File: config.mk
export PLATFORM = ihp-sg13g2
export DESIGN_NAME = ht_tuple_sender
export DESIGN_NICKNAME = d
export VERILOG_FILES = /design/src/rtl/ht_tuple_sender.sv
export SDC_FILE = /design/constraint.sdc
export NUM_CORES = 2
export LEC_CHECK = 0
export ABC_AREA = 1
export BUFFER_PORTS_ARGS = -buffer_cell sg13g2_buf_2
export CAP_MARGIN = 25
export CORE_UTILIZATION = 25
export CTS_CLUSTER_DIAMETER = 30
export DETAILED_ROUTE_END_ITERATION = 6
export SYNTH_ARGS = -nofsm -noshare
export SYNTH_HDL_FRONTEND = slang
export SYNTH_SLANG_ARGS = --single-unit
File: constraint.sdc
create_clock -name clk -period 14.43 [get_ports clk]
set_input_delay 2.886 -clock clk [delete_from_list [all_inputs] [get_ports clk]]
set_output_delay 2.886 -clock clk [all_outputs]
set_load 0.03 [all_outputs]
File: src/rtl/ht_tuple_sender.sv
// Hash-join tuple sender: streams the build relation, then the probe relation, into a
// hash table through two registered output ports, tagging each tuple with its key hash.
module ht_tuple_sender #(
    parameter logic [31:0] HASH_MULT = 32'h9E3779B1,
    parameter int          KEY_BITS  = 32
) (
    input  logic        clk,
    input  logic        reset,
    input  logic        start,

    input  logic        s_build_valid,
    output logic        s_build_ready,
    input  logic [63:0] s_build_data,
    input  logic        s_build_last,

    input  logic        s_probe_valid,
    output logic        s_probe_ready,
    input  logic [63:0] s_probe_data,
    input  logic        s_probe_last,

    output logic        out_valid_BUILD,
    output logic [63:0] out_data_BUILD,
    output logic [31:0] out_hash_BUILD,
    output logic        out_last_processed_BUILD,
    input  logic        in_ready_BUILD,

    output logic        out_valid_PROBE,
    output logic [63:0] out_data_PROBE,
    output logic [31:0] out_hash_PROBE,
    output logic        out_last_processed_PROBE,
    output logic [63:0] out_serialnum,
    input  logic        in_ready_PROBE,

    output logic        busy,
    output logic        done,
    output logic [31:0] build_count,
    output logic [31:0] probe_count
);

    typedef enum logic [2:0] {
        IDLE, BUILD, BUILD_FLUSH, PROBE, PROBE_FLUSH, DONE
    } state_t;

    state_t      state, state_nx;
    logic [63:0] serial_cnt;
    logic        b_beat, b_hs, p_beat, p_hs, start_ok;

    // Only the low KEY_BITS of a tuple form the join key.
    function automatic logic [31:0] key_hash(input logic [63:0] d);
        logic [31:0] k;
        k = '0;
        k[KEY_BITS-1:0] = d[KEY_BITS-1:0];
        return k * HASH_MULT;
    endfunction

    assign s_build_ready = (state == BUILD) && (!out_valid_BUILD || in_ready_BUILD);
    assign s_probe_ready = (state == PROBE) && (!out_valid_PROBE || in_ready_PROBE);

    assign b_beat   = s_build_valid && s_build_ready;
    assign p_beat   = s_probe_valid && s_probe_ready;
    assign b_hs     = out_valid_BUILD && in_ready_BUILD;
    assign p_hs     = out_valid_PROBE && in_ready_PROBE;
    assign start_ok = start && (state == IDLE || state == DONE);

    assign busy = (state == BUILD) || (state == BUILD_FLUSH) ||
                  (state == PROBE) || (state == PROBE_FLUSH);
    assign done = (state == DONE);

    always_ff @(posedge clk or posedge reset) begin
        if (reset) state <= IDLE;
        else       state <= state_nx;
    end

    // Flush states hold only the last-flagged beat, so its handshake ends the phase.
    always_comb begin
        state_nx = state;
        case (state)
            IDLE, DONE:  if (start) state_nx = BUILD;
            BUILD:       if (b_beat && s_build_last) state_nx = BUILD_FLUSH;
            BUILD_FLUSH: if (b_hs && out_last_processed_BUILD) state_nx = PROBE;
            PROBE:       if (p_beat && s_probe_last) state_nx = PROBE_FLUSH;
            PROBE_FLUSH: if (p_hs && out_last_processed_PROBE) state_nx = DONE;
            default:     state_nx = IDLE;
        endcase
    end

    always_ff @(posedge clk or posedge reset) begin
        if (reset) begin
            out_valid_BUILD          <= 1'b0;
            out_data_BUILD           <= '0;
            out_hash_BUILD           <= '0;
            out_last_processed_BUILD <= 1'b0;
        end else if (b_beat) begin
            out_valid_BUILD          <= 1'b1;
            out_data_BUILD           <= s_build_data;
            out_hash_BUILD           <= key_hash(s_build_data);
            out_last_processed_BUILD <= s_build_last;
        end else if (b_hs) begin
            out_valid_BUILD          <= 1'b0;
            out_last_processed_BUILD <= 1'b0;
        end
    end

    always_ff @(posedge clk or posedge reset) begin
        if (reset) begin
            out_valid_PROBE          <= 1'b0;
            out_data_PROBE           <= '0;
            out_hash_PROBE           <= '0;
            out_last_processed_PROBE <= 1'b0;
            out_serialnum            <= '0;
        end else if (p_beat) begin
            out_valid_PROBE          <= 1'b1;
            out_data_PROBE           <= s_probe_data;
            out_hash_PROBE           <= key_hash(s_probe_data);
            out_last_processed_PROBE <= s_probe_last;
            out_serialnum            <= serial_cnt;
        end else if (p_hs) begin
            out_valid_PROBE          <= 1'b0;
            out_last_processed_PROBE <= 1'b0;
        end
    end

    always_ff @(posedge clk or posedge reset) begin
        if (reset) begin
            serial_cnt  <= '0;
            build_count <= '0;
            probe_count <= '0;
        end else if (start_ok) begin
            serial_cnt  <= '0;
            build_count <= '0;
            probe_count <= '0;
        end else begin
            if (p_beat) serial_cnt <= serial_cnt + 64'd1;
            if (b_hs && build_count != 32'hFFFF_FFFF) build_count <= build_count + 32'd1;
            if (p_hs && probe_count != 32'hFFFF_FFFF) probe_count <= probe_count + 32'd1;
        end
    end

endmodule
==> impl_metrics.ini <==
[synthesis]
netlist.area_leader.share_pct = 28.5
netlist.top_cell.by_area = sg13g2_dfrbpq_1
synth_top_flop_cell = sg13g2_dfrbpq_1
synth_top_cells_by_area = sg13g2_dfrbpq_1, sg13g2_xnor2_1, sg13g2_nand2_1
postSynthNetCount = 5374
ys_warn_count = 1
register_area_share_after_synthesis_pct = 28.5
post_synth_num_cell_types = 36
synth.avg_cell_area_um2 = 12.6
mappedNetlistArea_um2 = 65900
netlist_instances = 5237
ys_seq_elements = 383

[critical_path]
setup.worst_path.class = input pin to register
critPathLaunchType = input pin
timing.critical_path.to_type = register
critical_path.most_common_cell = sg13g2_nand2_2
timing.critical_path.required_ns = 14.72
cp_max_fo = 8
slowest_cell_on_crit_path = sg13g2_nand3_1
timing.critical_path.arrival_ns = 7.07
crit_path_max_incr_delay_ns = 0.38

[outcome]
outcome = complete, but fails checks
failed_checks = max-fanout violations

[layout]
fin_cells = 5933
layout.core_utilization_pct = 29.5
final_antenna_diode_count = 0
layout_cell_share_with_drive_strength_beyond_1_pct = 15.1
area.growth.synth_to_final_pct = 17.3
nNetsFinal = 5994

[clocking]
hold_buffers = 0
cts_buffers = 168
post-cts-setup-buffers = 0
cts_tree = built
cts_htree_levels = 5
clock_tree.root_cell = sg13g2_buf_16
clk-insertion-delay-late_ns = 0.42
cts_max_path_buffers = 4
clk_transition_reported_paths_ns = 0.02
cts.sinks = 383
gates_resized_cts_repair = 0

[floorplan]
chipHeight_um = 548
die_width_um = 548
dieArea_um2 = 301000
core_area_um2 = 262000
tapCellCount = 0
placementRows = 135
pin_count = 465
initial_utilization_pct = 25.2

[timing]
finalHoldViolations = 0
finalCriticalPeriod_ns = 6.78
final_worst_path_period_share_pct = 47.0
clock-skew-final_ns = 0.0140
finalMaxSlewViolations = 0
maxSlewHeadroom_pct = 82.2
fanout_violations = 1
worst_pin_slew_ns = 0.446
finalSetupViolCount = 0
fmaxAchievable_mhz = 148
rsz0062_at_grt = no
totalNegativeSetupSlack_ns = 0

[global_routing]
grt.overflow.total = 0
vias_in_the_first_global_route = 33900
grt_start_max_net_pins = 17
grt_antenna_before_repair = 0
global_route_wire_length_before_repair_mm = 242
grt_usage_pct = 6.84

[routing]
overall_via_count_from_detail_route = 34500
drcViolationCount = 0
number_of_drc_violations_after_detailed_routing_iteration_0 = 1732
drt_pass1_iterations = 5
finalWirelength_mm = 164
via_per_inst = 5.81
antenna_violating_nets_remaining = 0
drt-wirelength-per-cell_um = 27.6

[power]
worst_ir_drop_vdd_v = 0.0283
power.leakage_nw = 12000
pwr_density_cell_nw_per_um2 = 133

[job]
cap_viol_max_count = 0

[min_path]
timing.hold.worst.class = register to register

[place]
routabilityCongestion = 0.558
dpl.cell_count = 5687
dp_hpwl_mm = 136
port_buffers = 464
-- where the power goes --
part | switching (mW) | internal [mW]
registers | 0.0204 | 1.48
logic | 3.62 | 2.67
clock network | 0.610 | 1.86
-- cell families (layout without fill, tap and decap cells) --
kind of cell,after synthesis,count (layout),synth area share (%)
flip-flops,383,383,28.5
XOR/XNOR,911,911,20.1
AO/OA/AOI/OAI,681,681,9.95
multiplexers,93,93,2.56
AND/OR/NAND/NOR,2306,2306,28.9
buffers and inverters,863,1559,10.1
-- sequential cells by signal, summed over array words and instances, names as in the netlist --
signal                    cells
out_data_BUILD               64
out_data_PROBE               64
out_serialnum                64
serial_cnt                   64
build_count                  32
probe_count                  32
out_hash_BUILD               28
out_hash_PROBE               28
state                         3
out_last_processed_BUILD      1
out_last_processed_PROBE      1
out_valid_BUILD               1
out_valid_PROBE               1
-- layout by cell type, fill, tap and decap left out --
| cell type | n |
|---|---|
| sg13g2_nor3_1 | 114 |
| sg13g2_buf_1 | 223 |
| sg13g2_and2_1 | 51 |
| sg13g2_nand2_1 | 837 |
| sg13g2_buf_8 | 12 |
| sg13g2_buf_2 | 464 |
| sg13g2_a21o_1 | 53 |
| sg13g2_nand3b_1 | 14 |
| sg13g2_or2_2 | 1 |
| sg13g2_and3_1 | 5 |
| sg13g2_or2_1 | 7 |
| sg13g2_nor4_1 | 17 |
| sg13g2_nand3_1 | 285 |
| sg13g2_buf_16 | 178 |
| sg13g2_nand2b_2 | 11 |
| sg13g2_mux2_1 | 93 |
| sg13g2_dfrbpq_1 | 383 |
| sg13g2_nand2b_1 | 118 |
| sg13g2_a21oi_2 | 23 |
| sg13g2_a21oi_1 | 375 |
| sg13g2_nand4_1 | 20 |
| sg13g2_o21ai_1 | 215 |
| sg13g2_xor2_1 | 335 |
| sg13g2_a221oi_1 | 8 |
| sg13g2_and4_1 | 2 |
| sg13g2_nor2b_1 | 180 |
| sg13g2_a22oi_1 | 7 |
| sg13g2_nor2_2 | 9 |
| sg13g2_inv_4 | 8 |
| sg13g2_xnor2_1 | 576 |
| sg13g2_nand2_2 | 139 |
| sg13g2_inv_2 | 44 |
| sg13g2_inv_1 | 630 |
| sg13g2_nor2_1 | 491 |
| sg13g2_nor2b_2 | 5 |
-- layout make-up --
class,count,area (um^2)
fillers,17600,184000
multi-input cells,3991,40500
flip-flops and latches,383,18800
clock buffers,190,8360
repair buffers,687,5830
inverters,626,3470
clock inverters,56,361
-- critical path, delay by kind of cell --
family / cells / cell delay, ns
AND/OR/NAND/NOR: 39 / 3.45
buffers and inverters: 2 / 0.44
AO/OA/AOI/OAI: 2 / 0.17
XOR/XNOR: 1 / 0.11
-- worst paths after layout --
kind	end	cells past startpoint	slack [ns]	startpoint
hold reg to reg	out_data_BUILD[15]	2	0.28	out_data_BUILD[15]
setup reg to reg	probe_count[23]	24	10.99	probe_count[1]
max in group asynchronous	out_hash_BUILD[11]	10	9.61	reset
min in group asynchronous	probe_count[4]	2	2.84	reset
hold / removal	out_data_BUILD[15]	2	0.28	out_data_BUILD[15]
setup / recovery	out_hash_BUILD[31]	44	7.65	s_build_data[0]
-- per-layer routing --
layer | vias to the layer above | GRT usage, % | wire length (um)
Metal1 | 18000 | - | -
Metal2 | 15700 | 15.5 | 80600
Metal3 | 709 | 12.0 | 78100
Metal4 | 13 | 0.0779 | 4790
Metal5 | - | 0 | 115
-- stage by stage --
stage                     worst slack (ns)  power, mW  hold slack (ns)  area, um^2
after CTS                             7.67       10.3            0.288       77300
final                                 7.65       10.3            0.282       77300
after global placement                7.23       7.72            0.273       68500
after detailed placement              7.20       7.81            0.281       68500
after global routing                  7.18       11.1            0.295       77300
after floorplan                       4.89       6.72            0.262       65900
-- synthesized netlist by cell type, types with 5 or more instances --
library cell     number
sg13g2_nand2_1      837
sg13g2_inv_1        603
sg13g2_xnor2_1      576
sg13g2_nor2_1       491
sg13g2_dfrbpq_1     383
sg13g2_a21oi_1      375
sg13g2_xor2_1       335
sg13g2_nand3_1      285
sg13g2_o21ai_1      215
sg13g2_nor2b_1      180
sg13g2_nand2_2      139
sg13g2_buf_1        134
sg13g2_nand2b_1     118
sg13g2_nor3_1       114
sg13g2_mux2_1        93
sg13g2_a21o_1        53
sg13g2_and2_1        51
sg13g2_buf_2         39
sg13g2_buf_8         30
sg13g2_a21oi_2       23
sg13g2_buf_16        20
sg13g2_nand4_1       20
sg13g2_nor4_1        17
sg13g2_inv_2         16
sg13g2_buf_4         14
sg13g2_nand3b_1      14
sg13g2_nand2b_2      11
sg13g2_nor2_2         9
sg13g2_a221oi_1       8
sg13g2_a22oi_1        7
sg13g2_inv_4          7
sg13g2_or2_1          7
sg13g2_and3_1         5
sg13g2_nor2b_2        5
Power figures use the tool's default switching activity.
